$ cat src/rtl/elevador_planta.sv
// elevador_planta: closed-loop plant model of a four-floor elevator cab and door.
module elevador_planta #(
  parameter int FLOOR_TICKS = 8,
  parameter int DOOR_TICKS  = 4,
  parameter int START_FLOOR = 0
) (
  input  logic       clock,
  input  logic       reset,
  input  logic       motor1,
  input  logic       motor2,
  input  logic       porta,
  output logic       sen1,
  output logic       sen2,
  output logic       sen3,
  output logic       sen4,
  output logic       sp,
  output logic [1:0] andar,
  output logic       falha
);
  localparam int PW = $clog2(3 * FLOOR_TICKS + 1);
  localparam int DW = $clog2(DOOR_TICKS + 1);
  localparam logic [PW-1:0] F1  = PW'(FLOOR_TICKS);
  localparam logic [PW-1:0] F2  = PW'(2 * FLOOR_TICKS);
  localparam logic [PW-1:0] TOP = PW'(3 * FLOOR_TICKS);
  localparam logic [PW-1:0] P0  = PW'(START_FLOOR * FLOOR_TICKS);
  localparam logic [DW-1:0] DT  = DW'(DOOR_TICKS);
  localparam logic [DW-1:0] D1  = DW'(1);
  typedef enum logic [1:0] {FECHADA, ABRINDO, ABERTA, FECHANDO} door_t;
  door_t st;
  logic [DW-1:0] dcnt;
  logic [PW-1:0] pos, pos_n;
  logic up, dn, any, closed, aligned, fault_m, fault_d;
  assign sen1 = pos == '0;
  assign sen2 = pos == F1;
  assign sen3 = pos == F2;
  assign sen4 = pos == TOP;
  always_comb begin
    up      = motor2 & ~motor1;
    dn      = motor1 & ~motor2;
    any     = motor1 | motor2;
    closed  = st == FECHADA;
    aligned = sen1 | sen2 | sen3 | sen4;
    fault_m = (motor1 & motor2) | (any & ~closed) | (up & sen4) | (dn & sen1);
    fault_d = closed & porta & (~aligned | any);
    pos_n   = (up & closed & ~sen4) ? pos + 1'b1 : (dn & closed & ~sen1) ? pos - 1'b1 : pos;
  end
  always_ff @(posedge clock or posedge reset) begin
    if (reset) begin
      pos   <= P0;
      st    <= FECHADA;
      dcnt  <= '0;
      sp    <= 1'b0;
      falha <= 1'b0;
      andar <= 2'(START_FLOOR);
    end else begin
      pos   <= pos_n;
      falha <= falha | fault_m | fault_d;
      andar <= (pos_n == '0) ? 2'd0 : (pos_n == F1) ? 2'd1 : (pos_n == F2) ? 2'd2 :
               (pos_n == TOP) ? 2'd3 : andar;
      // a reversal mid-stroke restarts the full stroke time
      case (st)
        FECHADA: if (porta & aligned & ~any) begin
          st   <= ABRINDO;
          dcnt <= DT;
          sp   <= 1'b1;
        end
        ABRINDO: if (!porta) begin
          st   <= FECHANDO;
          dcnt <= DT;
        end else begin
          dcnt <= dcnt - 1'b1;
          if (dcnt == D1) st <= ABERTA;
        end
        ABERTA: if (!porta) begin
          st   <= FECHANDO;
          dcnt <= DT;
        end
        FECHANDO: if (porta) begin
          st   <= ABRINDO;
          dcnt <= DT;
        end else begin
          dcnt <= dcnt - 1'b1;
          if (dcnt == D1) begin
            st <= FECHADA;
            sp <= 1'b0;
          end
        end
      endcase
    end
  end
endmodule

$ cat config.mk
export PLATFORM = ihp-sg13g2
export DESIGN_NAME = elevador_planta
export DESIGN_NICKNAME = d
export VERILOG_FILES = /design/src/rtl/elevador_planta.sv
export SDC_FILE = /design/constraint.sdc
export NUM_CORES = 1
export LEC_CHECK = 0
export BUFFER_PORTS_ARGS = -buffer_cell sg13g2_buf_2
export CAP_MARGIN = 20
export CORE_AREA = 18 18 81 84
export DETAILED_ROUTE_END_ITERATION = 7
export DIE_AREA = 0 0 99 102
export GPL_ROUTABILITY_DRIVEN = 0
export PLACE_DENSITY = 0.61
export SYNTH_ARGS = -nofsm -noshare
export SYNTH_HDL_FRONTEND = slang
export SYNTH_SLANG_ARGS = --single-unit
$ cat constraint.sdc
create_clock -name clock -period 3.2 [get_ports clock]
set_input_delay 0.32 -clock clock [delete_from_list [all_inputs] [get_ports clock]]
set_output_delay 0.32 -clock clock [all_outputs]
set_load 0.1 [all_outputs]
$ cat ihp-sg13g2_excerpts/config.mk
# Excerpt of ihp-sg13g2/config.mk
# The design's config.mk overrides what is set with ?=.
export DONT_USE_CELLS += \
sg13g2_lgcp_1 \
sg13g2_sighold \
sg13g2_slgcp_1 \
sg13g2_dfrbp_2
export IO_PLACER_V ?= Metal2
export IO_PLACER_H ?= Metal3
export MIN_ROUTING_LAYER    ?= Metal2
export MAX_ROUTING_LAYER    ?= Metal5
$ cat ihp-sg13g2_excerpts/tech.lef
# Excerpt of ihp-sg13g2/lef/sg13g2_tech.lef
LAYER Metal1
  TYPE ROUTING ;
  DIRECTION HORIZONTAL ;
  PITCH 0.42 ;
  WIDTH 0.16 ;
END Metal1
LAYER Metal2
  TYPE ROUTING ;
  DIRECTION VERTICAL ;
  PITCH 0.48 ;
  WIDTH 0.20 ;
END Metal2
LAYER Metal3
  TYPE ROUTING ;
  DIRECTION HORIZONTAL ;
  PITCH 0.42 ;
  WIDTH 0.20 ;
END Metal3
LAYER Metal4
  TYPE ROUTING ;
  DIRECTION VERTICAL ;
  PITCH 0.48 ;
  WIDTH 0.20 ;
END Metal4
LAYER Metal5
  TYPE ROUTING ;
  DIRECTION HORIZONTAL ;
  PITCH 0.42 ;
  WIDTH 0.20 ;
END Metal5
# Excerpt of ihp-sg13g2/lef/sg13g2_stdcell.lef
SITE CoreSite
  CLASS CORE ;
  SIZE 0.48 BY 3.78 ;
END CoreSite
$ cat ihp-sg13g2_excerpts/setRC.tcl
# Excerpt of ihp-sg13g2/setRC.tcl
# Resistance in kohm and capacitance in pF, per um of wire. Final timing uses extracted values instead.
set_layer_rc -layer Metal2 -resistance 2.53519E-03 -capacitance 1.69121E-04
set_layer_rc -layer Metal3 -resistance 1.54329E-03 -capacitance 1.82832E-04
set_layer_rc -layer Metal4 -resistance 6.31424E-04 -capacitance 1.66454E-04
set_layer_rc -layer Metal5 -resistance 6.84051E-04 -capacitance 8.57431E-05
set_wire_rc -signal -resistance 2.07259E-03 -capacitance 1.73072E-04
set_wire_rc -clock -resistance 2.48603E-03 -capacitance 1.44812E-04
$ cat ihp-sg13g2_excerpts/cells.lib
/* Excerpt of the cell library that the flow read, with its values unchanged. It holds, for a
   selection of cell families, the type with the most total area after synthesis (run 1). It also
   covers part of the worst setup path after layout (run 1). Delay tables are given for some arcs of
   that path, cut to the rows and columns near its slews and loads. Everything else is left out. */
/* ihp-sg13g2/lib/sg13g2_stdcell_typ_1p20V_25C.lib */
library (sg13g2_stdcell_typ_1p20V_25C) {
  delay_model : table_lookup;
  capacitive_load_unit (1,pf);
  leakage_power_unit : "1pW";
  time_unit : "1ns";
  voltage_unit : "1V";
  input_threshold_pct_fall : 50;
  input_threshold_pct_rise : 50;
  nom_temperature : 25;
  nom_voltage : 1.2;
  output_threshold_pct_fall : 50;
  output_threshold_pct_rise : 50;
  slew_lower_threshold_pct_fall : 20;
  slew_lower_threshold_pct_rise : 20;
  slew_upper_threshold_pct_fall : 80;
  slew_upper_threshold_pct_rise : 80;
  operating_conditions (sg13g2_stdcell_typ_1p20V_25C) {
    process : 1;
    temperature : 25;
    voltage : 1.2;
  }
  lu_table_template (TIMING_DELAY_7x7ds1) {
    variable_1 : input_net_transition;
    variable_2 : total_output_net_capacitance;
  }
  cell (sg13g2_buf_2) {
    area : 9.072;
    pin (X) {
      direction : "output";
      function : "A";
      timing () {
        related_pin : "A";
        timing_sense : positive_unate;
        timing_type : combinational;
        cell_rise (TIMING_DELAY_7x7ds1) {
          index_1 ("0.174, 0.3294");
          index_2 ("0.0468, 0.078, 0.1296");
          values ( \
            "0.190429, 0.234213, 0.306203", \
            "0.229717, 0.272788, 0.344359" \
          );
        }
      }
    }
    pin (A) {
      direction : "input";
      capacitance : 0.00261926;
    }
  }
  cell (sg13g2_dfrbpq_1) {
    area : 48.9888;
    cell_leakage_power : 510.516;
    pin (Q) {
      direction : "output";
      function : "IQ";
      timing () {
        related_pin : "CLK";
        timing_sense : non_unate;
        timing_type : rising_edge;
        cell_fall (TIMING_DELAY_7x7ds1) {
          index_1 ("0.0186, 0.0966");
          index_2 ("0.0234, 0.039");
          values ( \
            "0.209118, 0.243731", \
            "0.246853, 0.281603" \
          );
        }
      }
    }
    pin (CLK) {
      direction : "input";
      capacitance : 0.00276968;
    }
    pin (D) {
      direction : "input";
      capacitance : 0.00141962;
    }
    pin (RESET_B) {
      direction : "input";
      capacitance : 0.00508666;
    }
    ff (IQ,IQN) {
      clear : "RESET_B'";
      clocked_on : "CLK";
      next_state : "D";
    }
  }
  cell (sg13g2_nor2_1) {
    area : 7.2576;
    cell_leakage_power : 82.9235;
    pin (Y) {
      direction : "output";
      function : "!(A+B)";
    }
    pin (A) {
      direction : "input";
      capacitance : 0.00304068;
    }
    pin (B) {
      direction : "input";
      capacitance : 0.00291906;
    }
  }
  cell (sg13g2_nor3_1) {
    area : 9.072;
    pin (Y) {
      direction : "output";
      function : "!(A+B+C)";
      timing () {
        related_pin : "C";
        timing_sense : negative_unate;
        timing_type : combinational;
        cell_rise (TIMING_DELAY_7x7ds1) {
          index_1 ("0.0186, 0.0966");
          index_2 ("0.001, 0.0234, 0.039");
          values ( \
            "0.05497, 0.255903, 0.392517", \
            "0.079928, 0.28532, 0.42247" \
          );
        }
      }
    }
    pin (A) {
      direction : "input";
      capacitance : 0.00301098;
    }
    pin (B) {
      direction : "input";
      capacitance : 0.00302226;
    }
    pin (C) {
      direction : "input";
      capacitance : 0.00289876;
    }
  }
  cell (sg13g2_o21ai_1) {
    area : 9.072;
    cell_leakage_power : 126.64;
    pin (Y) {
      direction : "output";
      function : "!((A1+A2)*B1)";
    }
    pin (A1) {
      direction : "input";
      capacitance : 0.00337155;
    }
    pin (A2) {
      direction : "input";
      capacitance : 0.0033406;
    }
    pin (B1) {
      direction : "input";
      capacitance : 0.00320963;
    }
  }
  cell (sg13g2_or3_1) {
    area : 12.7008;
    pin (X) {
      direction : "output";
      function : "(A+B+C)";
      timing () {
        related_pin : "B";
        timing_sense : positive_unate;
        timing_type : combinational;
        cell_fall (TIMING_DELAY_7x7ds1) {
          index_1 ("0.0186, 0.0966, 0.174");
          index_2 ("0.001, 0.0234");
          values ( \
            "0.128107, 0.203094", \
            "0.156272, 0.231527", \
            "0.177169, 0.254006" \
          );
        }
      }
    }
    pin (A) {
      direction : "input";
      capacitance : 0.00259423;
    }
    pin (B) {
      direction : "input";
      capacitance : 0.00252763;
    }
    pin (C) {
      direction : "input";
      capacitance : 0.00240308;
    }
  }
}
Word-level counts from Yosys, hierarchy flattened
Cells that the tools add are included.
- input port bits: 5
- flip-flop bits (word level): 14
- word-level logic and storage cells: 86
- reduce and logical (&&, ||, !) cells: 8
- $add $sub $neg: 3
- equality and inequality tests: 16
- bitwise operators: 31
- multiplexer cells: 22
- operators with widths (cell ; count):
    $eq A5 B5 Y1 const B ; 4
    $mux W2 ; 10
    $and A1 B1 Y1 ; 14
    $mux W3 ; 4
    $pmux W3 S4 ; 1
    $eq A5 B4 Y1 const B ; 2
    $logic_not A5 Y1 ; 2
    $mux W5 ; 2
    $or A1 B1 Y1 ; 10
    $pmux W2 S4 ; 1
    $reduce_and A4 Y1 ; 2
    $not A1 Y1 ; 7
    $ne A2 B2 Y1 const B ; 3
    $ne A3 B3 Y1 const B ; 2
    $add A5 B1 Y5 const B ; 1
    $sub A5 B1 Y5 const B ; 1
    $eq A2 B2 Y1 const B ; 2
    $reduce_bool A4 Y1 ; 1
    $eq A3 B1 Y1 const B ; 1
    $mux W1 ; 3
    $sub A3 B1 Y3 const B ; 1
    $eq A2 B1 Y1 const B ; 1
    $logic_not A2 Y1 ; 1
    $ne A2 B1 Y1 const B ; 1
    3 further kinds ; 3

Longest topological paths before layout
Gate-level depths: netlist (run 1).
- word-level depth: 11
- mapped depth: 8
- gate-level depth less buffers: 6

Least setup slack after synthesis (run 1)
No wires, ideal clock.
- path type: register to register
- start point: register pos[0]
- end point: register pos[2]
- library setup time: 0.126 ns
- stages on the path, launching flop included: 7
- clock period less this slack: 2.004 ns
- arrival: 1.879 ns
- data required time: 3.074 ns
- setup slack: 1.196 ns
- cell sequence: dfrbpq_1 > or3_1 > nor3_1 > nor3_1 > nor2b_1 > a21oi_1 > xnor2_1
- word-level cells in the longest chain between the ends: 5
- elaborated cells between the ends (all ways): 10
- RTL lines (element ; RTL line ; source):
    from (decl) ; 31 ; logic [PW-1:0] pos, pos_n;
    from (signal assigned) ; 56 ; pos <= pos_n;
    $logic_not A5 Y1 ; 33 ; assign sen1 = pos == '0;
    net sen1 ; 12 ; output logic sen1,
    $not A1 Y1 ; 45 ; pos_n = (up & closed & ~sen4) ? pos + 1'b1 : (dn & closed & ~sen1) ? pos - 1'b1 : pos;
    $and A1 B1 Y1 ; 45 ;
    $mux W5 (2 in series) ; 45 ;
    net pos_n[2] ; 31 ;
The timed path passes the listed nets, and every way through them passes these cells.
A chain may end at the register's enable or synchronous reset.

Final worst setup path (run 1)
- start point: register pos[0]
- end point: output sen1
- word-level cells in the longest chain between the ends: 1
- RTL lines (element ; RTL line):
    $logic_not A5 Y1 ; 33
    to (decl) ; 12
No other way between the ends.

The excerpt's cells in the synthesized netlist (run 1)
- instances and area (library cell ; count ; total area (um^2)):
    dfrbpq_1 ; 14 ; 685.8
    nor2_1 ; 14 ; 101.6
    o21ai_1 ; 11 ; 99.8
    nor3_1 ; 5 ; 45.4
    or3_1 ; 1 ; 12.7
    types not in the excerpt (21) ; 57 ; 620.5
    total ; 102 ; 1565.8

Cell delays on the worst setup path of the routed design (run 1)
Loads are pin plus wire capacitance. Wire resistance can move a delay away from a plain table lookup.
- path type: register to output
- launch clock arrival: 0.1789 ns
- arcs (library cell ; arc ; edge in and out ; input wire delay (ns) ; input transition (ns) ; load (pF) ; cell delay (ns) ; arrival at the output (ns)):
    dfrbpq_1 ; CLK to Q ; rise to fall ; 0.0000 ; 0.0822 ; 0.0389 ; 0.2740 ; 0.4530
    or3_1 ; B to X ; fall to fall ; 0.0007 ; 0.1243 ; 0.0165 ; 0.2161 ; 0.6698
    nor3_1 ; C to Y ; fall to rise ; 0.0001 ; 0.0760 ; 0.0191 ; 0.2379 ; 0.9079
    buf_2 ; A to X ; rise to rise ; 0.0001 ; 0.2681 ; 0.1017 ; 0.2897 ; 1.1976
- arrival: 1.1989 ns
- data required time: 2.8800 ns
- setup slack: 1.6811 ns

==> metrics, run 1 <==
sum of internal, switching and leakage power 0.618 mW; diode count 0; drt wl/cell 21.7 um; Hold Path Class flip-flop to flip-flop; Final Core Density a little over two fifths; dpl hpwl about 1900 um; Synth-to-Final Area Change 7.18%; clk sink count 14; master cell of the clock root buffer sg13g2_buf_2; Arr. time, crit path between 1 and 1.5 ns; outcome finished clean; worst setup slack after placement approximately 1.8 ns; Crit Path Category flip-flop to primary output; warnings from Yosys 1; fraction of layout instances using a drive strength above 1 ~16%; global-route congestion overflow total 0; placed cells around 110; Worst path top cell family by delay simple AND/OR/NAND/NOR gates; area post-placement 0.00165 mm^2; post-CTS setup buffer count 0; initial standard-cell utilization of the core 39.0%; Post-layout nets 124; floorplan die width 99 um; Top Ports 13; Data required, critical path ~2.9 ns; total routing usage reported by global routing 3.94%; filler cell count in the final layout 266; endpoint class of the critical path primary output; Max Clk Rate 658 MHz; Critical-path top delay cell sg13g2_buf_2; floorplan row count 17; setup repair after global routing missed its margin false; initial antenna violation count 0; CP Max Fanout 8; maximum cell stage delay along the critical path 0.29 ns; global-route wire length before repair 4410 um; slack of the worst reg-to-reg path around 1.9 ns; max-fanout violation count 0; leakage component of the power 149 nW; number of instances resized during post-cts repair 0; post-synthesis sequential element count 14; power density normalized to cell area 368 mW/mm^2; list of cells traversed by the critical path or3_1, nor3_1, buf_2; share of the clock period used by the worst path after layout 47.5%; clk_skew 0.0104 ns; Max rail drop VDD 0.00201 V; remaining design rule violation count 0; largest net degree at the start of global routing 9; Tmin final 1.52 ns; first-pass iteration count of the detailed router 4; vias in the first global route 750; count of buffers inserted at the top-level ports 12; startpoint type of the worst setup path flip-flop; well-tap cell count 0; maximum buffer depth of the clock tree 2; Yosys cell types 26; number of hold violations in the final report 0; clock insertion delay at the later pin of the skew report between 0.15 and 0.2 ns; CTS H-tree depth 1; Rel. slew slack 88.9%; DIE HEIGHT 102 um; clock buffer count from CTS 3; detailed-route vias per instance 6.30; Hold Worst Slack 0.318 ns; Worst Tran Pin Value 0.279 ns; # setup viols final 0; First DRT Iteration DRCs 93; # Max-Cap Violations 0; post-layout instance count excluding filler cells 117; worst path buffer plus inverter count 1; Die Area a little over 0.01 mm^2; Post-Syn Nets 107; Post-Syn Area 0.00157 mm^2; core area between 0.004 and 0.005 mm^2; Clk pin slew, worst setup/hold paths ~0.080 ns; count of vias placed by the detailed router 737; total negative setup slack 0 ns; sequential element share of the synthesized area a little over two fifths; antenna-violating nets left 0; design area between 0.0015 and 0.002 mm^2; number of max-slew violations in the final report 0; CTS tree done; Cells after Synth 102; Detailed Route WL roughly 2500 um; fin worst setup slack between 1.5 and 2 ns; post-synthesis area per instance ~15 um^2; hold buffers post-CTS 0
==> cell usage after synthesis <==
master | number | share of area (%)
sg13g2_a21o_1 | 1 | 0.81
sg13g2_a21oi_1 | 5 | 2.9
sg13g2_a21oi_2 | 1 | 0.93
sg13g2_a221oi_1 | 2 | 1.9
sg13g2_a22oi_1 | 1 | 0.69
sg13g2_and2_1 | 2 | 1.2
sg13g2_and3_1 | 1 | 0.81
sg13g2_buf_4 | 1 | 0.93
sg13g2_buf_8 | 1 | 1.5
sg13g2_dfrbpq_1 | 14 | 44
sg13g2_inv_1 | 5 | 1.7
sg13g2_mux2_1 | 4 | 4.6
sg13g2_nand2_1 | 9 | 4.2
sg13g2_nand2b_1 | 7 | 4.1
sg13g2_nand3_1 | 4 | 2.3
sg13g2_nand4_1 | 1 | 0.70
sg13g2_nor2_1 | 14 | 6.5
sg13g2_nor2b_1 | 2 | 1.2
sg13g2_nor3_1 | 5 | 2.9
sg13g2_nor3_2 | 2 | 2.1
sg13g2_nor4_2 | 1 | 1.4
sg13g2_o21ai_1 | 11 | 6.4
sg13g2_or2_1 | 2 | 1.2
sg13g2_or3_1 | 1 | 0.81
sg13g2_xnor2_1 | 4 | 3.7
sg13g2_xor2_1 | 1 | 0.93
==> worst register-to-register path: cells and delay by family, from the launching register on <==
family          cells  stage delay (ns)
simple gates        3             0.49
flops               1             0.26
compound gates      2             0.21
mux                 1             0.19
==> cells in the final DEF (no fill, tap or decap), drive strengths merged <==
cell type   n
a21oi       6
or3         1
or2         2
mux2        4
nand4       1
inv         5
and2        2
nand2b      7
xor2        1
xnor2       4
nor3        7
a21o        1
nor2b       2
nand2       9
and3        1
buf        17
nor2       14
nor4        1
nand3       4
o21ai      11
a22oi       1
a221oi      2
dfrbpq     14
==> power breakdown <==
part | internal (mW) | switching (mW)
logic | 0.0829 | 0.143
registers | 0.299 | 0.0400
clock network | 0.0189 | 0.0343
==> kinds of logic after synthesis <==
family                 Yosys count  share of synthesized area [%]
buffers and inverters            7                           4.17
XOR/XNOR                         5                           4.64
AO/OA/AOI/OAI                   21                           13.6
flip-flops                      14                           43.8
AND/OR/NAND/NOR                 51                           29.2
multiplexers                     4                           4.64
==> area by class of cell <==
cell class / count / area, um^2 / area share (%)
clock buffer: 3 / 27.2 / 1.62
inverter: 5 / 27.2 / 1.62
timing repair buffer: 14 / 123 / 7.35
multi-input combinational: 81 / 815 / 48.5
sequential: 14 / 686 / 40.9
==> registers in the layout (all words and copies together) (netlist names) <==
name,cells
dcnt,3
sp,1
st,2
falha,1
pos,5
andar,2
==> path summary, 6_finish.rpt <==
check	startpoint	to	depth (start not counted)
max reg2reg	st[1]	andar[1]	6
max	pos[0]	sen1	3
min	sp	sp	2
max in group asynchronous	reset	dcnt[1]	3
min reg2reg	sp	sp	2
min in group asynchronous	reset	andar[1]	2
==> routing by layer <==
| layer | vias to the layer above | GRT usage (%) | wire length, um |
|---|---|---|---|
| Metal1 | 390 | - | - |
| Metal3 | 6 | 5.83 | 1100 |
| Metal5 | - | 0 | 0 |
| Metal2 | 341 | 10.4 | 1420 |
| Metal4 | 0 | 0 | 21 |
(Power assumes the default switching activity.)
==> inputs of run 2 (changes only) <==
- PLACE_DENSITY: 0.61 -> 0.63
- clock period: 3.2 -> 1.28 ns (I/O delays scaled with it)
==> run 2 against run 1 <==
Global-route usage about the same. Power increased to 2.6 times the previous value. Via count increased by 3.3%. Routed wire length increased by 4.3%. Register-to-register slack got worse by 1.8 ns. Final cell count increased by 6.8%. Sequential share of layout area decreased by 2.1 points. Critical endpoint is now dcnt[2]. Largest cell class unchanged.
==> metrics, run 2 (synthesis gave the netlist of run 1 again) <==
outcome finished clean; Hold Path Class input port to flip-flop; worst flop-to-flop path endpoint dcnt[2]; # setup viols final 0 (unchanged); Critical-path top delay cell sg13g2_dfrbpq_2; # Max-Cap Violations 0 (unchanged); worst hold endpoint falha; design area 0.00178 mm^2 (+5.9%); detailed-route vias per instance 6.09 (-3.4%); floorplan row count 17 (unchanged); post-layout instance count excluding filler cells 125 (+6.8%); global-route wire length before repair 4490 um (+1.8%); power density normalized to cell area 905 mW/mm^2 (+150%); endpoint class of the critical path flip-flop; count of vias placed by the detailed router 761 (+3.3%); placed cells 117 (+2.6%); wire length on Metal2 1520 um (+7.6%); Crit Path Category flip-flop to flip-flop; antenna-violating nets left 0 (unchanged); count of buffers inserted at the top-level ports 12 (unchanged); Arr. time, crit path 1.25 ns (+0.05 ns); number of flip-flops in the largest register 5 (unchanged); fraction of layout instances using a drive strength above 1 20.8% (+4.6 points); Rel. slew slack 91.4% (+2.5 points); Hold Worst Slack 0.162 ns (-0.156 ns); startpoint type of the worst setup path flip-flop; global-route congestion overflow total 0 (unchanged); list of cells traversed by the critical path nor3_2, buf_1, nand3_1, and2_1, o21ai_1, nand2b_1; largest net degree at the start of global routing 9 (unchanged); Metal4 WL 45 um (+110%); Top Ports 13 (unchanged); Max Clk Rate 847 MHz; DIE HEIGHT 102 um (unchanged); Die Area 0.0101 mm^2 (unchanged); most flop-heavy register pos; Detailed Route WL 2640 um (+4.3%); leading cell types in the layout, fill and taps excluded sg13g2_buf_2, sg13g2_nor2_1, sg13g2_dfrbpq_1; Max rail drop VDD 0.00395 V (+97%); slack of the worst reg-to-reg path 0.1 ns (-1.83 ns); leakage component of the power 143 nW (-4.0%); area post-placement 0.00170 mm^2 (+2.7%); Post-layout nets 131 (+5.6%); worst hold start motor2; floorplan die width 99 um (unchanged); dpl hpwl 2030 um (+6.2%); first-pass iteration count of the detailed router 4 (unchanged); CP Max Fanout 8 (unchanged); max-fanout violation count 0 (unchanged); diode count 0 (unchanged); worst r2r path cells 6 (unchanged); CTS H-tree depth 1 (unchanged); hold buffers post-CTS 0 (unchanged); initial standard-cell utilization of the core 39.0% (unchanged); Largest regs pos x5, dcnt x3; Clk pin slew, worst setup/hold paths 0.09 ns (about the same); clock insertion delay at the later pin of the skew report 0.18 ns (about the same); Data required, critical path 1.35 ns (-1.53 ns); initial antenna violation count 0 (unchanged); number of hold violations in the final report 0 (unchanged); core area 0.00401 mm^2 (unchanged); First DRT Iteration DRCs 99 (+6.5%); Worst Tran Pin Value 0.216 ns (-0.0626 ns); Final Core Density 44.3% (+2.5 points); reg-to-reg startpoint pos[0]; Worst Hold Depth 3 (+1); well-tap cell count 0 (unchanged); Metal3 routed wirelength 1070 um (-2.1%); Tmin final roughly 1.2 ns; clock buffer count from CTS 3 (unchanged); number of max-slew violations in the final report 0 (unchanged); vias in the first global route 770 (+2.7%); maximum buffer depth of the clock tree 2 (unchanged); total routing usage reported by global routing 3.95% (+0.010 points); drt wl/cell 21.1 um (-2.4%); master cell of the clock root buffer sg13g2_buf_2; most frequent standard cell in the layout excluding fill and tap cells sg13g2_buf_2; filler cell count in the final layout 258 (-3.0%); maximum cell stage delay along the critical path 0.25 ns (-0.04 ns); share of the clock period used by the worst path after layout between 90% and 100%; remaining design rule violation count 0 (unchanged); clk_skew 0.00629 ns (-0.00411 ns); Synth-to-Final Area Change 13.6%; CTS tree done; clk sink count 14 (unchanged)
-- run 2: cell types whose count changed in the layout (fill, tap and decap cells not counted), sizes merged --
cell  delta
buf      +8
-- run 2: final cells by class --
| cell class | instances | area [um^2] | share of cell area, % |
|---|---|---|---|
| Multi-Input combinational cell | 81 | 833 | 46.8 |
| Sequential cell | 14 | 689 | 38.8 |
| Timing Repair Buffer | 21 | 194 | 10.9 |
| Clock buffer | 4 | 34.5 | 1.94 |
| Inverter | 5 | 27.2 | 1.53 |
-- run 2: metrics by stage --
| step | TNS, ns | total power [mW] | worst slack, ns |
|---|---|---|---|
| 2_1_floorplan | -0.607 | 1.34 | -0.197 |
| 3_3_place_gp | 0 | 1.43 | 0.143 |
| 3_5_place_dp | 0 | 1.44 | 0.129 |
| 4_1_cts | 0 | 1.58 | 0.0459 |
| 5_1_grt | -0.0175 | 1.71 | -0.0132 |
| 6_report | 0 | 1.61 | 0.0987 |
-- run 2: layer usage --
layer	GRT usage [%]	part of all wire (%)	vias to the layer above
Metal3	5.65	41	10
Metal2	10.7	58	345
Metal5	0	0	-
Metal1	-	-	406
Metal4	0	1.7	0
-- run 2: worst max-delay path, delay by kind of cell (launching register included) --
family / cells / cell delay, ns
compound gates: 1 / 0.15
buf+inv: 1 / 0.12
flops: 1 / 0.25
simple gates: 4 / 0.54
-- run 2: how the worst max path moves through the flow --
| stage | to | startpoint | cells past startpoint |
|---|---|---|---|
| 6_report | dcnt[2] | pos[0] | 6 |
| 5_1_grt | sen3 | pos[0] | 4 |
| 4_1_cts | sen3 | pos[0] | 4 |
| 3_5_place_dp | andar[1] | st[1] | 6 |
| 3_3_place_gp | andar[0] | st[1] | 6 |
| 2_1_floorplan | pos[2] | pos[1] | 6 |
-- run 2: what timing repair did --
action,in CTS,in global routing
setup endpoints to repair,0,5
setup buffers,0,4
gates resized for setup,0,2
-- run 2: power breakdown --
part / switching [mW] / internal (mW) / total, mW
clock network: 0.0924 / 0.0561 / 0.149
logic: 0.377 / 0.237 / 0.614
registers: 0.0960 / 0.751 / 0.847
==> inputs of run 3 (changes only) <==
- ABC_AREA: not set -> 1
- SLEW_MARGIN: not set -> 30
- TNS_END_PERCENT: not set -> 100
==> run 3 against run 2 <==
Global-route usage shrank 0.25 points. Synthesized cell count rose by 16%. Critical path type is now flip-flop to primary output. Cell area up 2.9%. Routed wire length grew 7.6%. Clock power shrank 13%. Synthesized area decreased by 0.81%.
==> metrics, run 3 <==
well-tap cell count 0 (unchanged); Post-Syn Area 0.00155 mm^2 (-0.81%); Post-layout nets 154 (+18%); clk sink count 14 (unchanged); Worst Tran Pin Value 0.259 ns (+0.0434 ns); busiest layer in global routing Metal2; First DRT Iteration DRCs 26 (-74%); core area 0.00401 mm^2 (unchanged); global-route congestion overflow total 0 (unchanged); area post-placement 0.00168 mm^2 (-1.1%); power density normalized to cell area 1080 mW/mm^2 (+20%); setup repair after global routing missed its margin true; top-count cell post-synth sg13g2_nand2_1; # setup viols final 0 (unchanged); number of flip-flops in the largest register 5 (unchanged); remaining design rule violation count 0 (unchanged); clock insertion delay at the later pin of the skew report 0.17 ns (about the same); detailed-route vias per instance 5.80 (-4.7%); Arr. time, crit path 1.08 ns (-0.17 ns); fraction of layout instances using a drive strength above 1 24.5% (+3.7 points); post-synthesis sequential element count 14 (unchanged); vias in the first global route 737 (-4.3%); post-synthesis area per instance 13.2 um^2 (-14%); max-fanout violation count 0 (unchanged); count of buffers inserted at the top-level ports 12 (unchanged); count of vias placed by the detailed router 853 (+12%); Top Ports 13 (unchanged); warnings from Yosys 1 (unchanged); Yosys cell types 17 (-35%); floorplan die width 99 um (unchanged); Crit Path Category flip-flop to primary output; Metal2 Resource Use GR 9.69% (-0.99 points); sequential element share of the synthesized area 44.2% (+0.36 points); maximum buffer depth of the clock tree 2 (unchanged); diode count 0 (unchanged); Rel. slew slack 89.7% (-1.7 points); Tmin final 1.21 ns (+0.0281 ns); Cells after Synth 118 (+16%); Data required, critical path 1.15 ns (-0.20 ns); total routing usage reported by global routing 3.70% (-0.25 points); global-route wire length before repair 4190 um (-6.6%); master cell of the clock root buffer sg13g2_buf_2; number of max-slew violations in the final report 0 (unchanged); Die Area 0.0101 mm^2 (unchanged); share of the synthesized area in the top cell type 44.2% (+0.36 points); top cells by area, synth sg13g2_dfrbpq_1, sg13g2_nand2_1, sg13g2_nand3_1; Metal3 track demand over resource in global routing 5.54% (-0.11 points); Metal4 Usage GRT 0% (unchanged); most frequent standard cell in the layout excluding fill and tap cells sg13g2_nand2_1; endpoint class of the critical path primary output; Hold Path Class input port to flip-flop; clk_skew 0.00735 ns (+0.00107 ns); antenna-violating nets left 0 (unchanged); initial antenna violation count 0 (unchanged); Clk pin slew, worst setup/hold paths 0.08 ns (about the same); # Max-Cap Violations 0 (unchanged); CTS tree done; Post-Syn Nets 123 (+15%); Synth-to-Final Area Change 17.8%; most flop-heavy register pos; leading cell types in the layout, fill and taps excluded sg13g2_nand2_1, sg13g2_inv_1, sg13g2_nand3_1; leakage component of the power 141 nW (-1.6%); CP Max Fanout 5 (-3); Largest regs pos x5, dcnt x3; Hold Worst Slack 0.158 ns (-0.00471 ns); drt wl/cell 19.4 um (-8.5%); outcome finished clean; sum of internal, switching and leakage power 1.98 mW (+23%); startpoint type of the worst setup path flip-flop; dpl hpwl 2100 um (+3.6%); number of hold violations in the final report 0 (unchanged); first-pass iteration count of the detailed router 4 (unchanged); slack of the worst reg-to-reg path 0.07 ns (-0.03 ns); Detailed Route WL 2850 um (+7.6%); initial standard-cell utilization of the core 38.7% (-0.32 points); filler cell count in the final layout 260 (+0.78%); floorplan row count 17 (unchanged); library cell with the largest summed area after synthesis sg13g2_dfrbpq_1; CTS H-tree depth 1 (unchanged); Max rail drop VDD 0.0140 V (+260%); Post-synth top cells sg13g2_nand2_1, sg13g2_inv_1, sg13g2_nand3_1, sg13g2_dfrbpq_1, sg13g2_o21ai_1; DIE HEIGHT 102 um (unchanged); Max Clk Rate 827 MHz (-2.3%); flip-flop cell with the highest count after synthesis sg13g2_dfrbpq_1; clock buffer count from CTS 3 (unchanged); largest net degree at the start of global routing 9 (unchanged); design area 0.00183 mm^2 (+2.9%); share of the clock period used by the worst path after layout 94.5% (+2.2 points)
## run 3: critical path, cell delays in order (launching register included)
cell and delay (ns):
sg13g2_dfrbpq_2 0.22, sg13g2_buf_1 0.08, sg13g2_nor3_2 0.10, sg13g2_buf_1 0.14, sg13g2_inv_1 0.07, sg13g2_nor3_1 0.11
sg13g2_buf_4 0.20
## run 3: per-layer routing
layer / share of wire, % / wire length [um] / vias to the layer above
Metal3: 40 / 1130 / 29
Metal2: 54 / 1550 / 370
Metal4: 5.6 / 158 / 2
Metal1: - / - / 452
Metal5: 0.42 / 12 / -
## run 3: power by group
group / switching [mW] / internal, mW
sequential: 0.112 / 0.858
clock: 0.0826 / 0.0472
combinational: 0.606 / 0.275
## run 3: worst paths after layout
kind                       startpoint       end  cells past startpoint
min in group asynchronous       reset    pos[0]                      2
max                            pos[0]      sen2                      6
max reg2reg                    pos[0]  andar[0]                      9
min                             porta        sp                      3
min reg2reg                  andar[1]  andar[1]                      2
max in group asynchronous       reset    pos[2]                      3
## run 3: layout make-up
| cell class | count | area, um^2 | share of cell area (%) |
|---|---|---|---|
| Clock buffer | 3 | 27.2 | 1.49 |
| Inverter | 22 | 132 | 7.24 |
| Multi-Input combinational cell | 82 | 742 | 40.6 |
| Sequential cell | 14 | 693 | 37.9 |
| Timing Repair Buffer | 26 | 234 | 12.8 |
## run 3: timing repair
item | in CTS | in global routing
hold endpoints to repair | 0 | 0
hold buffers | 0 | 0
resized for setup | 0 | 8
setup buffers | 0 | 12
endpoints found under the setup margin | 0 | 4
## run 3: cells by family (layout without fill, tap and decap cells)
logic type / Yosys count / in the layout / share of synthesized area (%)
buffers and inverters: 22 / 51 / 8.53
xor gates and xnor gates: 1 / 1 / 0.935
DFF: 14 / 14 / 44.2
and+or+nand+nor: 68 / 68 / 38.8
AOI/OAI and AO/OA: 13 / 13 / 7.59
## run 3: metrics by stage
stage               cells  TNS [ns]  setup slack (ns)  util (%)
CTS                   135         0            0.0641      42.5
finish                147         0            0.0706      45.6
global placement      132         0             0.101      41.9
detailed placement    132         0            0.0864      41.9
global route          147   -0.0612           -0.0330      45.6
floorplan             118    -0.363            -0.182         -
